**src/rtl/maze_dfs_controller.sv**
```systemverilog
// maze_dfs_controller
//   Depth-first search over a 16x16 maze held in an external 1-bit-per-cell map.
//   The path is kept in an external 2-bit direction stack. When the search
//   reaches the target, the stack holds the route from (0,0). The first move is
//   at the bottom of the stack.
//
// Parameters
//   TARGET_ROW, TARGET_COL : target cell, each 0..15
//
// Ports
//   clk, rst          : clock (rising edge), synchronous active-high reset
//   start             : begin a search; sampled only in IDLE, DONE or FAIL
//   map_addr          : {row,col} of the cell under examination
//   map_data          : 1 = wall; combinational response to map_addr
//   stk_push, stk_pop : stack control
//   stk_data_in       : direction to push
//   stk_data_out      : popped direction, valid the cycle after stk_pop
//   stk_empty/full    : stack status
//   cur_row, cur_col  : current position
//   busy, done, fail  : run status; done/fail held until the next accepted start
module maze_dfs_controller #(
  parameter int unsigned TARGET_ROW = 15,
  parameter int unsigned TARGET_COL = 15
) (
  input  logic       clk,
  input  logic       rst,
  input  logic       start,
  output logic [7:0] map_addr,
  input  logic       map_data,
  output logic       stk_push,
  output logic       stk_pop,
  output logic [1:0] stk_data_in,
  input  logic [1:0] stk_data_out,
  input  logic       stk_empty,
  input  logic       stk_full,
  output logic [3:0] cur_row,
  output logic [3:0] cur_col,
  output logic       busy,
  output logic       done,
  output logic       fail
);

  localparam logic [3:0] TgtRow = TARGET_ROW[3:0];
  localparam logic [3:0] TgtCol = TARGET_COL[3:0];

  typedef enum logic [2:0] {StIdle, StCheck, StMove, StPop, StBack, StDone, StFail} state_e;

  state_e       state_q, state_d;
  logic [3:0]   row_q, row_d, col_q, col_d;
  logic [2:0]   d_q, d_d;            // try counter; 4 means all directions exhausted
  logic [255:0] visited_q, visited_d;

  logic [3:0] cand_row, cand_col;
  logic [7:0] cand_addr;
  logic       cand_inb, cand_valid, at_target, can_start;

  // Neighbour in direction d_q[1:0]. In-bounds test prevents wrap-around.
  always_comb begin
    cand_row = row_q;
    cand_col = col_q;
    cand_inb = 1'b0;
    unique case (d_q[1:0])
      2'd0: begin cand_row = row_q - 4'd1; cand_inb = (row_q != 4'd0);  end
      2'd1: begin cand_col = col_q + 4'd1; cand_inb = (col_q != 4'd15); end
      2'd2: begin cand_row = row_q + 4'd1; cand_inb = (row_q != 4'd15); end
      2'd3: begin cand_col = col_q - 4'd1; cand_inb = (col_q != 4'd0);  end
    endcase
  end

  assign cand_addr  = {cand_row, cand_col};
  // map_data reflects cand_addr only in CHECK, which is the only place this is used.
  assign cand_valid = cand_inb & ~map_data & ~visited_q[cand_addr];
  assign at_target  = (row_q == TgtRow) && (col_q == TgtCol);
  assign can_start  = (state_q == StIdle) || (state_q == StDone) || (state_q == StFail);

  // State and datapath registers
  always_ff @(posedge clk) begin
    if (rst) begin
      state_q   <= StIdle;
      row_q     <= 4'd0;
      col_q     <= 4'd0;
      d_q       <= 3'd0;
      visited_q <= '0;
    end else begin
      state_q   <= state_d;
      row_q     <= row_d;
      col_q     <= col_d;
      d_q       <= d_d;
      visited_q <= visited_d;
    end
  end

  // Next-state and datapath updates
  always_comb begin
    state_d   = state_q;
    row_d     = row_q;
    col_d     = col_q;
    d_d       = d_q;
    visited_d = visited_q;
    unique case (state_q)
      StIdle, StDone, StFail: begin
        if (start) begin
          row_d     = 4'd0;
          col_d     = 4'd0;
          d_d       = 3'd0;
          visited_d = '0;
          if (map_data) begin
            state_d = StFail;
          end else begin
            visited_d[0] = 1'b1;
            state_d      = StCheck;
          end
        end
      end
      StCheck: begin
        if (at_target) begin
          state_d = StDone;
        end else if (d_q == 3'd4) begin
          state_d = stk_empty ? StFail : StPop;
        end else if (cand_valid) begin
          state_d = stk_full ? StFail : StMove;
        end else begin
          d_d = d_q + 3'd1;
        end
      end
      StMove: begin
        // d_q still holds the chosen direction, so cand_* is the cell to enter.
        row_d                = cand_row;
        col_d                = cand_col;
        visited_d[cand_addr] = 1'b1;
        d_d                  = 3'd0;
        state_d              = StCheck;
      end
      StPop: begin
        state_d = StBack;
      end
      StBack: begin
        // Undo the popped move, then resume with the next untried direction.
        unique case (stk_data_out)
          2'd0: row_d = row_q + 4'd1;
          2'd1: col_d = col_q - 4'd1;
          2'd2: row_d = row_q - 4'd1;
          2'd3: col_d = col_q + 4'd1;
        endcase
        d_d     = {1'b0, stk_data_out} + 3'd1;
        state_d = StCheck;
      end
      default: state_d = StIdle;
    endcase
  end

  // Outputs
  always_comb begin
    map_addr    = {row_q, col_q};
    stk_push    = 1'b0;
    stk_pop     = 1'b0;
    stk_data_in = 2'd0;
    if (state_q == StCheck) begin
      map_addr = cand_addr;
    end else if (can_start && start) begin
      // The start check probes (0,0) even if the previous run ended elsewhere.
      map_addr = 8'd0;
    end
    if (state_q == StMove) begin
      stk_push    = 1'b1;
      stk_data_in = d_q[1:0];
    end
    if (state_q == StPop) begin
      stk_pop = 1'b1;
    end
  end

  assign cur_row = row_q;
  assign cur_col = col_q;
  assign busy    = (state_q == StCheck) || (state_q == StMove) ||
                   (state_q == StPop)   || (state_q == StBack);
  assign done    = (state_q == StDone);
  assign fail    = (state_q == StFail);

endmodule

```
**config.mk**
```make
export PLATFORM = ihp-sg13g2
export DESIGN_NAME = maze_dfs_controller
export DESIGN_NICKNAME = d
export VERILOG_FILES = /design/src/rtl/maze_dfs_controller.sv
export SDC_FILE = /design/constraint.sdc
export NUM_CORES = 1
export LEC_CHECK = 0
export BUFFER_PORTS_ARGS = -buffer_cell sg13g2_buf_2
export CAP_MARGIN = 20
export CORE_ASPECT_RATIO = 1.25
export CORE_MARGIN = 22
export CORE_UTILIZATION = 45
export CTS_CLUSTER_DIAMETER = 80
export CTS_CLUSTER_SIZE = 5
export DETAILED_ROUTE_END_ITERATION = 12
export PLACE_DENSITY = 0.66
export SLEW_MARGIN = 20
export SYNTH_ARGS = -nofsm -noshare
export SYNTH_HDL_FRONTEND = slang
export SYNTH_SLANG_ARGS = --single-unit
```
**constraint.sdc**
```tcl
create_clock -name clk -period 2.55 [get_ports clk]
set_input_delay 0.1275 -clock clk [delete_from_list [all_inputs] [get_ports clk]]
set_output_delay 0.1275 -clock clk [all_outputs]
set_load 0.02 [all_outputs]
```
==> metrics.txt, run 1 <==
initial antenna violation count=0; Hold Path Depth=4; Die H=333 um; sequential area share after synthesis=between 40% and 50%; largest net degree at the start of global routing=9; dpl cells=2,254; commonest non-fill, non-tap cell in the layout=nor2_1; die width=275 um; post-DP HPWL=57,800 um; Final min period=2.42 ns; post-synth cell types=40; Vias per Instance=6.88; MaxCap Viol Count=0; required time worst endpoint=2.69 ns; #FFs+latches synth=270; n_diodes=0; num rows=76; Worst EP arrival=around 2.6 ns; drt pass-1 iters=4; vias in the first global route=15,200; Worst path top cell family by delay=compound AO/OA/AOI/OAI gates; routability congestion estimate=~0.55; Worst Hold End=state_q[1]; Total Wirelength=75,900 um; fillers=3,710; Peak supply drop=25.2 mV; Critical Path, Cell by Cell=buf_2 > nor2_1 > nor3_1 > a22oi_1 > a21o_1 > buf_2 > a221oi_1 > a221oi_1 > nor2_1 > nand3_1 > buf_4 > a21o_2 > a221oi_1; Hold Crit Class=in2reg; synth warn=1; Worst Path Class, Setup=reg2reg; fin cells=2,324; Core Box Area=~66,000 um2; pins over their fanout limit=0; P_leak=2.11 uW; fin util=53.7%; # IOs=31; first-pass GRT wire length=113,000 um; reg2reg end=state_q[1]; Post-Synthesis Cell Area=30,000 um2; largest area contributor in the netlist=dfrbpq_1; port bufs=30; slowest library cell on the worst path=a21o_1; Layout area overhead=18.6%; relative slew slack=about 81%; fmax=413 MHz; Post-Syn Area per Cell=around 16 um2; routed len/inst=32.7 um; synthesized instance count=1,838; most frequent cells in the layout=336 x nor2_1, 326 x a22oi_1, 289 x buf_1; Max FO, Critical Path=8; clock slew seen by the registers of the worst setup and hold paths=0.02 ns; GRT Total Usage=a little over a tenth; synth top area cells=dfrbpq_1 44%, a22oi_1 12%, nor2_1 8.2%, mux2_1 5.2%, mux4_1 4.2%; DRC Markers=0; outcome=completed; share of cells above drive strength 1=8.65%; worst-margin pin slew=roughly 0.46 ns; Iteration-0 DRC Markers=between 1,000 and 1,500; CP max stage delay=roughly 0.28 ns; Tapcell Cnt=0; H-tree levels=3; TritonCTS Sinks=270; die area=91,500 um2; most frequent CP cell=a221oi_1; Nets=2,332; initial core utilization=between 40% and 50%; CTS Buffer Depth=3; routed vias=16,000; Hold Crit Start=start; Worst Path Buf+Inv=3; Max Slew Vio Count=0; Clock Skews=0.00774 ns; power per cell area=428 nW/um2; Yosys top cell area share=44.1%; period utilization=95.0%; TritonCTS clock tree=built; Setup Viol. Count Final=0; FF-to-FF path depth=13; Detail Route Antenna Nets=0; R2R Setup Slk=0.13 ns; worst-skew pair later-pin latency=roughly 0.28 ns; grt ovf=0; clk root buf=buf_16; Reg-to-Reg Start=d_q[1]; number of CTS-inserted buffers=63; Final Hold Fails=0; Startpoint Class=flop; CP endpoint kind=flop
worst reg2reg max path, stage by stage, from the launching register on:
cell and delay, ns:
dfrbpq_1 0.27, buf_2 0.18, nor2_1 0.05, nor3_1 0.09, a22oi_1 0.17, a21o_1 0.28
buf_2 0.18, a221oi_1 0.27, a221oi_1 0.15, nor2_1 0.12, nand3_1 0.12, buf_4 0.11
a21o_2 0.15, a221oi_1 0.14
area by class of cell:
class | instances | area (um2) | share of cell area, %
inverter | 20 | 116 | 0.326
sequential | 270 | 13200 | 37.2
timing repair buffer | 402 | 3410 | 9.57
clock buffer | 65 | 2950 | 8.28
tie | 270 | 1960 | 5.50
multi-input combinational | 1297 | 13900 | 39.2
cell families after synthesis:
family	count (synthesis)	share of synthesized area (%)
compound gates	527	18.8
xor+xnor	18	0.871
buf+inv	270	9.56
flops	270	44.1
mux	119	9.39
other cells	1	0.0242
simple gates	633	17.3
synthesized netlist by cell type:
cell type / number
a21o_1: 7
a21o_2: 1
a21oi_1: 50
a21oi_2: 1
a221oi_1: 45
a22oi_1: 326
and2_1: 24
and3_1: 10
and4_1: 5
buf_1: 131
buf_16: 3
buf_2: 50
buf_4: 38
buf_8: 28
dfrbpq_1: 270
inv_1: 18
inv_2: 1
inv_4: 1
mux2_1: 86
mux4_1: 33
nand2_1: 71
nand2_2: 3
nand2b_1: 64
nand3_1: 32
nand3b_1: 5
nand4_1: 6
nor2_1: 337
nor2_2: 3
nor2b_1: 15
nor2b_2: 1
nor3_1: 18
nor3_2: 3
nor4_1: 12
o21ai_1: 97
or2_1: 18
or3_1: 5
or3_2: 1
tiehi: 1
xnor2_1: 14
xor2_1: 4
flip-flops by register name, indices dropped and copies added (netlist names):
register / cells
cur_col: 4
visited_q: 256
d_q: 3
state_q: 3
cur_row: 4
how the worst max path moves through the flow:
stage / slack, ns / cells past startpoint / start / endpoint
after floorplan: 0.56 / 13 / cur_col[0] / state_q[1]
after CTS: 0.03 / 14 / cur_col[1] / state_q[1]
final: 0.13 / 13 / d_q[1] / state_q[1]
after global placement: 0.006 / 12 / d_q[1] / state_q[1]
after global routing: -0.02 / 16 / cur_col[0] / state_q[1]
after detailed placement: 0.007 / 12 / d_q[1] / state_q[1]
report_power, final:
part           switching (uW)  total [uW]  internal, uW
logic                    2600        4120          1510
registers                54.6        5900          5850
clock network            1540        5230          3690
total                    4200       15300         11100
metrics by stage:
| step | setup WS [ns] | hold slack (ns) | power [uW] | setup TNS (ns) | instance area, um2 |
|---|---|---|---|---|---|
| 2_1_floorplan | 0.558 | 0.295 | 8770 | 0 | 32000 |
| 3_3_place_gp | 0.00645 | 0.310 | 9880 | 0 | 32600 |
| 3_5_place_dp | 0.00733 | 0.310 | 9900 | 0 | 32600 |
| 4_1_cts | 0.0305 | 0.109 | 15100 | 0 | 35500 |
| 5_1_grt | -0.0229 | 0.125 | 15700 | -0.0263 | 35600 |
| 6_report | 0.128 | 0.161 | 15300 | 0 | 35600 |
routing by layer:
layer / routed length [um] / share of wire (%) / up-vias / track usage, %
Metal5: 231 / 0.30 / - / 0
Metal4: 7350 / 9.7 / 26 / 1.05
Metal3: 30500 / 40 / 940 / 15.4
Metal2: 37800 / 50 / 7444 / 27.8
Metal1: - / - / 7581 / -
what timing repair did:
action                                  in CTS  in global routing
hold buffers                                 0                  0
gates resized for setup                      0                 14
pin swaps                                    1                  3
endpoints found under the setup margin       1                 23
setup buffers                                3                  2
No activity file was read; power rests on OpenSTA's default activity.
==> run 2: changes to the inputs <==
==> constraint.sdc (replaced) <==
create_clock -name clk -period 2.5 [get_ports clk]
set_input_delay 0.125 -clock clk [delete_from_list [all_inputs] [get_ports clk]]
set_output_delay 0.125 -clock clk [all_outputs]
set_load 0.02 [all_outputs]
==> metrics.txt, run 2 (synthesized netlist as in run 1, its figures left out) <==
routed vias=15,900 (was 16,000); worst-margin pin slew=0.506 ns (was 0.465 ns); Hold Crit Start=start (unchanged); clock slew seen by the registers of the worst setup and hold paths=0.02 ns (about the same); Max FO, Critical Path=8 (unchanged); Iteration-0 DRC Markers=1,284 (was 1,440); routability congestion estimate=0.507 (was 0.548); pins over their fanout limit=0 (unchanged); pre-CTS setup slack=-0.0585 ns (was 0.00733 ns); MaxCap Viol Count=0 (unchanged); port bufs=30 (unchanged); Final min period=2.42 ns (about the same); Top reg by flops=visited_q (unchanged); share of cells above drive strength 1=9.34% (was 8.65%); GRT Total Usage=10.6% (was 10.7%); first-pass GRT wire length=112,000 um (was 113,000 um); largest net degree at the start of global routing=9 (unchanged); Tapcell Cnt=0 (unchanged); dpl cells=2,251 (was 2,254); CTS Buffer Depth=3 (unchanged); die area=91,500 um2 (unchanged); reg2reg end=d_q[1] (was state_q[1]); Worst Hold End=state_q[1] (unchanged); required time worst endpoint=2.61 ns (was 2.69 ns); TritonCTS clock tree=built (unchanged); Max Slew Vio Count=0 (unchanged); fillers=3,656 (was 3,710); Setup Viol. Count Final=0 (unchanged); power per cell area=437 nW/um2 (was 428 nW/um2); die width=275 um (unchanged); fin cells=2,333 (was 2,324); num rows=76 (unchanged); outcome=completed (unchanged); P_leak=2.12 uW (was 2.11 uW); Final Hold Fails=0 (unchanged); Largest register FFs=256 (unchanged); # IOs=31 (unchanged); Total Wirelength=75,700 um (was 75,900 um); Core Box Area=66,300 um2 (unchanged); Metal2 WL=37,700 um (was 37,800 um); most frequent cells in the layout=336 x nor2_1, 326 x a22oi_1, 285 x buf_1 (was 336 x nor2_1, 326 x a22oi_1, 289 x buf_1); initial antenna violation count=0 (unchanged); worst-skew pair later-pin latency=0.28 ns (about the same); Detail Route Antenna Nets=0 (unchanged); Clock Skews=0.00779 ns (was 0.00774 ns); H-tree levels=3 (unchanged); Worst EP arrival=2.53 ns (was 2.56 ns); TritonCTS Sinks=270 (unchanged); FF-to-FF path depth=15 (was 13); Metal4 routed WL=6780 um (was 7350 um); Worst Path Class, Setup=reg2reg (unchanged); Hold Crit Class=in2reg (unchanged); Peak supply drop=8.47 mV (was 25.2 mV); grt ovf=0 (unchanged); Final Total Pwr=15,600 uW (was 15,300 uW); CP endpoint kind=flop (unchanged); relative slew slack=79.8% (was 81.5%); Layout area overhead=19.1% (was 18.6%); n_diodes=0 (unchanged); drt pass-1 iters=4 (unchanged); Die H=333 um (unchanged); initial core utilization=45.2% (unchanged); setup ws final=0.0847 ns (was 0.128 ns); period utilization=96.6% (was 95.0%); clk root buf=buf_16 (unchanged); Metal3 Routed Length=31,100 um (was 30,500 um); R2R Setup Slk=0.08 ns (was 0.13 ns); Nets=2,341 (was 2,332); post-DP HPWL=57,600 um (was 57,800 um); Startpoint Class=flop (unchanged); fmax=414 MHz (was 413 MHz); DRC Markers=0 (unchanged); Vias per Instance=6.83 (was 6.88); hold_ws=0.141 ns (was 0.161 ns); commonest non-fill, non-tap cell in the layout=nor2_1 (unchanged); Reg-to-Reg Start=d_q[0] (was d_q[1]); number of CTS-inserted buffers=63 (unchanged); worst setup path startpoint=d_q[0] (was d_q[1]); Hold Path Depth=4 (unchanged); vias in the first global route=15,100 (was 15,200); routed len/inst=32.5 um (was 32.7 um)
==> run 2: changes by cell type in the layout (fill, tap and decap cells not counted), moves of 2 or more <==
cell,change
nor4_1,-3
buf_1,-4
dfrbpq_1,-2
dfrbpq_2,+2
buf_4,+4
buf_2,+8
nor4_2,+3
==> run 2: worst max-delay path by stage <==
stage	end	slack (ns)	cells past startpoint
6_report	d_q[1]	0.08	15
2_1_floorplan	state_q[1]	0.51	13
3_3_place_gp	d_q[1]	-0.04	16
4_1_cts	d_q[1]	0.01	16
5_1_grt	state_q[1]	-0.03	15
3_5_place_dp	d_q[1]	-0.06	16
==> run 2: metal layers <==
layer   global-route usage (%)  part of all wire (%)  up-vias
Metal1                       -                     -     7593
Metal2                    27.0                    50     7459
Metal3                    15.6                    41      869
Metal4                    1.05                   9.0       11
Metal5                       0                  0.16        -
==> run 2: worst max-delay path, cell delays in order, from the launching register on <==
cell	delay, ns
dfrbpq_2	0.22
buf_2	0.12
buf_1	0.10
nor2b_1	0.05
a21o_1	0.17
buf_8	0.12
buf_4	0.11
a221oi_1	0.23
a221oi_1	0.16
a22oi_1	0.13
buf_4	0.12
mux4_1	0.20
nand2_2	0.08
and4_2	0.13
nand2b_1	0.11
o21ai_1	0.20
==> run 2: cell type report <==
type                       count  area, um2  share of cell area, %
clock buffer                  65       2950                   8.25
timing repair buffer         411       3520                   9.85
tie                          270       1960                   5.48
inverter                      20        116                  0.325
multi-input combinational   1297      14000                   39.1
sequential                   270      13200                   37.0
==> run 2: repair_timing <==
action                                  in CTS  in global routing
resized for setup                            2                 33
pin swaps                                    2                 15
hold endpoints to repair                     1                  0
hold buffers                                 1                  0
cloned                                       0                  0
setup buffers                                2                 14
endpoints found under the setup margin       2                 27
==> run 2: power by group <==
part | switching, uW | internal [uW] | total, uW
combinational | 2680 | 1600 | 4280
clock | 1560 | 3760 | 5330
sequential | 54.2 | 5970 | 6020
total | 4290 | 11300 | 15600
==> run 2: through the flow <==
| step | utilization [%] | setup TNS (ns) | cell area [um2] |
|---|---|---|---|
| 6_report | 53.9 | 0 | 35800 |
| 5_1_grt | 53.9 | -0.0260 | 35800 |
| 4_1_cts | 53.5 | 0 | 35500 |
| 3_5_place_dp | 49.0 | -0.0585 | 32500 |
| 3_3_place_gp | 49.0 | -0.0365 | 32500 |
| 2_1_floorplan | - | 0 | 32000 |
==> run 3: changes to the inputs <==
--- a/config.mk
+++ b/config.mk
@@ -5,15 +5,16 @@
 export SDC_FILE = /design/constraint.sdc
 export NUM_CORES = 1
 export LEC_CHECK = 0
+export ABC_AREA = 1
 export BUFFER_PORTS_ARGS = -buffer_cell sg13g2_buf_2
 export CAP_MARGIN = 20
 export CORE_ASPECT_RATIO = 1.25
 export CORE_MARGIN = 22
-export CORE_UTILIZATION = 45
+export CORE_UTILIZATION = 58
 export CTS_CLUSTER_DIAMETER = 80
 export CTS_CLUSTER_SIZE = 5
 export DETAILED_ROUTE_END_ITERATION = 12
-export PLACE_DENSITY = 0.66
+export PLACE_DENSITY = 0.82
 export SLEW_MARGIN = 20
 export SYNTH_ARGS = -nofsm -noshare
 export SYNTH_HDL_FRONTEND = slang
==> metrics.txt, run 3 <==
outcome=completed (unchanged); grt ovf=0 (unchanged); share of cells above drive strength 1=9.75% (was 9.34%); drt pass-1 iters=5 (was 4); routability congestion estimate=0.485 (was 0.507); compound-gate portion of the synthesized area=15.2% (was 18.8%); TritonCTS clock tree=built (unchanged); hold-fix buffers at CTS=0 (was 1); Iteration-0 DRC Markers=1,169 (was 1,284); most used flip-flop cell after synthesis=dfrbpq_1 (unchanged); GRT Total Usage=12.1% (was 10.6%); synth warn=1 (unchanged); number of CTS-inserted buffers=63 (unchanged); Peak supply drop=11.8 mV (was 8.47 mV); most frequent cells in the layout=448 x nor2_1, 283 x a22oi_1, 270 x tiehi (was 336 x nor2_1, 326 x a22oi_1, 285 x buf_1); clk root buf=buf_8 (was buf_16); most common cell in the synthesized netlist=nor2_1 (unchanged); Max FO, Critical Path=7 (was 8); period utilization=93.7% (was 96.6%); Psw=4230 uW (was 4290 uW); fmax=427 MHz (was 414 MHz); switching share of power=28.9% (was 27.5%); routed vias=14,400 (was 15,900); worst-skew pair later-pin latency=0.33 ns (was 0.28 ns); port bufs=30 (unchanged); combinational share of power=24.6% (was 27.4%); num rows=62 (was 76); Top reg by flops=visited_q (unchanged); clock network power share=33.9% (was 34.1%); TritonCTS Sinks=270 (unchanged); Die H=282 um (was 333 um); CTS Buffer Depth=3 (unchanged); post-synthesis xor/xnor area fraction=0.497% (was 0.871%); placed inst area=28,900 um2 (was 32,500 um2); pins over their fanout limit=0 (unchanged); slowest library cell on the worst path=dfrbpq_1 (was a221oi_1); DRC Markers=0 (unchanged); Tapcell Cnt=0 (unchanged); clock slew seen by the registers of the worst setup and hold paths=0.02 ns (about the same); internal power=10,400 uW (was 11,300 uW); Final min period=2.34 ns (was 2.42 ns); setup TNS=0 ns (unchanged); most frequent CP cell=nand3_1; Largest register FFs=256 (unchanged); largest net degree at the start of global routing=9 (unchanged); synthesized instance count=1,763 (was 1,838); Simple-Gate Fraction of Synth Area=26.0% (was 17.3%); required time worst endpoint=2.71 ns (was 2.61 ns); synth top area cells=dfrbpq_1 50%, nor2_1 12%, a22oi_1 12%, nand2_1 6.1%, nand3_1 3.2% (was dfrbpq_1 44%, a22oi_1 12%, nor2_1 8.2%, mux2_1 5.2%, mux4_1 4.2%); Post-Synthesis Cell Area=26,300 um2 (was 30,000 um2); Post-Syn Area per Cell=14.9 um2 (was 16.3 um2); sequential area share after synthesis=50.3% (was 44.1%); Yosys top cell area share=50.3% (was 44.1%); Synth top cells by count=448 x nor2_1, 283 x a22oi_1, 270 x dfrbpq_1, 222 x nand2_1, 100 x buf_1 (was 337 x nor2_1, 326 x a22oi_1, 270 x dfrbpq_1, 131 x buf_1, 97 x o21ai_1); commonest non-fill, non-tap cell in the layout=nor2_1 (unchanged); Layout area overhead=20.7% (was 19.1%); worst-margin pin slew=0.420 ns (was 0.506 ns); Core Box Area=44,500 um2 (was 66,300 um2); Worst Path Class, Setup=reg2reg (unchanged); largest area contributor in the netlist=dfrbpq_1 (unchanged); die width=235 um (was 275 um); Nets=2,243 (was 2,341); routed len/inst=27.6 um (was 32.5 um); P_leak=0.997 uW (was 2.12 uW); hold_ws=0.131 ns (was 0.141 ns); post-synth cell types=29 (was 40); Hold Crit Class=in2reg (unchanged); mux cell area share after synthesis=0% (was 9.39%); RSZ-0062 raised after global routing=false; MaxCap Viol Count=0 (unchanged); Max Slew Vio Count=0 (unchanged); Total Wirelength=61,700 um (was 75,700 um); first-pass GRT wire length=94,600 um (was 112,000 um); Detail Route Antenna Nets=0 (unchanged); Final Hold Fails=0 (unchanged); post-DP HPWL=45,200 um (was 57,600 um); n_diodes=0 (unchanged); largest family of logic cells by synthesized area=simple AND/OR/NAND/NOR gates (was compound AO/OA/AOI/OAI gates); initial core utilization=59.1% (was 45.2%); initial antenna violation count=0 (unchanged); fin cells=2,235 (was 2,333); CP endpoint kind=flop (unchanged); H-tree levels=3 (unchanged); Critical Path, Cell by Cell=inv_2 > nor2_2 > nand2_2 > nand2_2 > buf_8 > nor2_2 > buf_2 > buf_2 > nand2_1 > nand2_1 > nor2_1 > nor2_1 > nor2_1 > nand3_1 > nand3_1 > a21oi_1 > nor2_2 > nand3_1 > buf_4 > nand3_1 > nand2_1 > nor2b_2 (was buf_2 > buf_1 > nor2b_1 > a21o_1 > buf_8 > buf_4 > a221oi_1 > a221oi_1 > a22oi_1 > buf_4 > mux4_1 > nand2_2 > and4_2 > nand2b_1 > o21ai_1); power per cell area=461 nW/um2 (was 437 nW/um2); Setup Viol. Count Final=0 (unchanged); Seq pwr share=41.5% (was 38.5%); fin area=31,800 um2 (was 35,800 um2); # IOs=31 (unchanged); #FFs+latches synth=270 (unchanged); die area=66,200 um2 (was 91,500 um2); Startpoint Class=flop (unchanged); Clock Skews=0.00507 ns (was 0.00779 ns); Worst EP arrival=2.55 ns (was 2.53 ns); relative slew slack=83.3% (was 79.8%); CP max stage delay=0.24 ns (was 0.23 ns); vias in the first global route=13,400 (was 15,100); dpl cells=2,164 (was 2,251); Vias per Instance=6.45 (was 6.83)
[run 3: changes by cell type after synthesis, sizes merged, moves of 18 or more]
| cell | delta |
|---|---|
| o21ai | -43 |
| buf | -97 |
| nand3 | +60 |
| nand2 | +183 |
| mux2 | -86 |
| inv | +61 |
| a221oi | -45 |
| nand2b | -56 |
| a22oi | -43 |
| mux4 | -33 |
| nor2 | +127 |
| and2 | -24 |
| or2 | -18 |
[run 3: cells by family after synthesis]
kind of cell / after synthesis
AND/OR/NAND/NOR: 867
other: 1
buffers and inverters: 234
AO/OA/AOI/OAI: 382
XOR/XNOR: 9
flip-flops: 270
[run 3: power by group through the flow]
stage	Combinational (uW)	Clock, uW	Sequential [uW]
after floorplan	2430	0	6090
final	3600	4970	6090
after global routing	3850	5140	6090
after global placement	3390	0	6120
after detailed placement	3440	0	6130
after CTS	3480	4970	6080
[run 3: metal layers]
metal	wire length [um]	up-vias	track usage, %
Metal4	6310	35	0.987
Metal2	29600	6559	30.9
Metal3	25600	937	18.0
Metal1	-	6881	-
Metal5	190	-	0
[run 3: worst paths after layout]
| check | slack (ns) | end | cells past startpoint | startpoint |
|---|---|---|---|---|
| setup / recovery | 0.16 | d_q[1] | 22 | d_q[0] |
| hold / removal | 0.13 | visited_q[0] | 4 | map_data |
| setup reg to reg | 0.16 | d_q[1] | 22 | d_q[0] |
| hold reg to reg | 0.32 | visited_q[24] | 2 | visited_q[24] |
[run 3: per-stage QoR]
step	power (uW)	setup WS (ns)	util (%)
floorplan	8520	0.546	-
global placement	9510	0.0851	65.0
detailed placement	9570	0.0344	65.0
CTS	14500	0.00984	71.1
global route	15100	0.0114	71.3
finish	14700	0.159	71.3
[run 3: critical path: cells and delay by family (launching register included)]
kind	cells	cell delay [ns]
buf+inv	5	0.58
compound gates	1	0.11
simple gates	16	1.30
flops	1	0.24
[run 3: area by class of cell]
cell class | instances | area (um2)
clock buffers | 65 | 2750
fillers | 2014 | 12800
inverters | 81 | 470
multi-input cells | 1258 | 11000
flip-flops and latches | 270 | 13200
tie cells | 270 | 1960
repair buffers | 291 | 2400
[run 3: repair_timing]
action,4_1_cts,5_1_grt
setup buffers,0,6
endpoints found under the hold margin,0,0
endpoints found under the setup margin,0,20
resized for setup,0,8
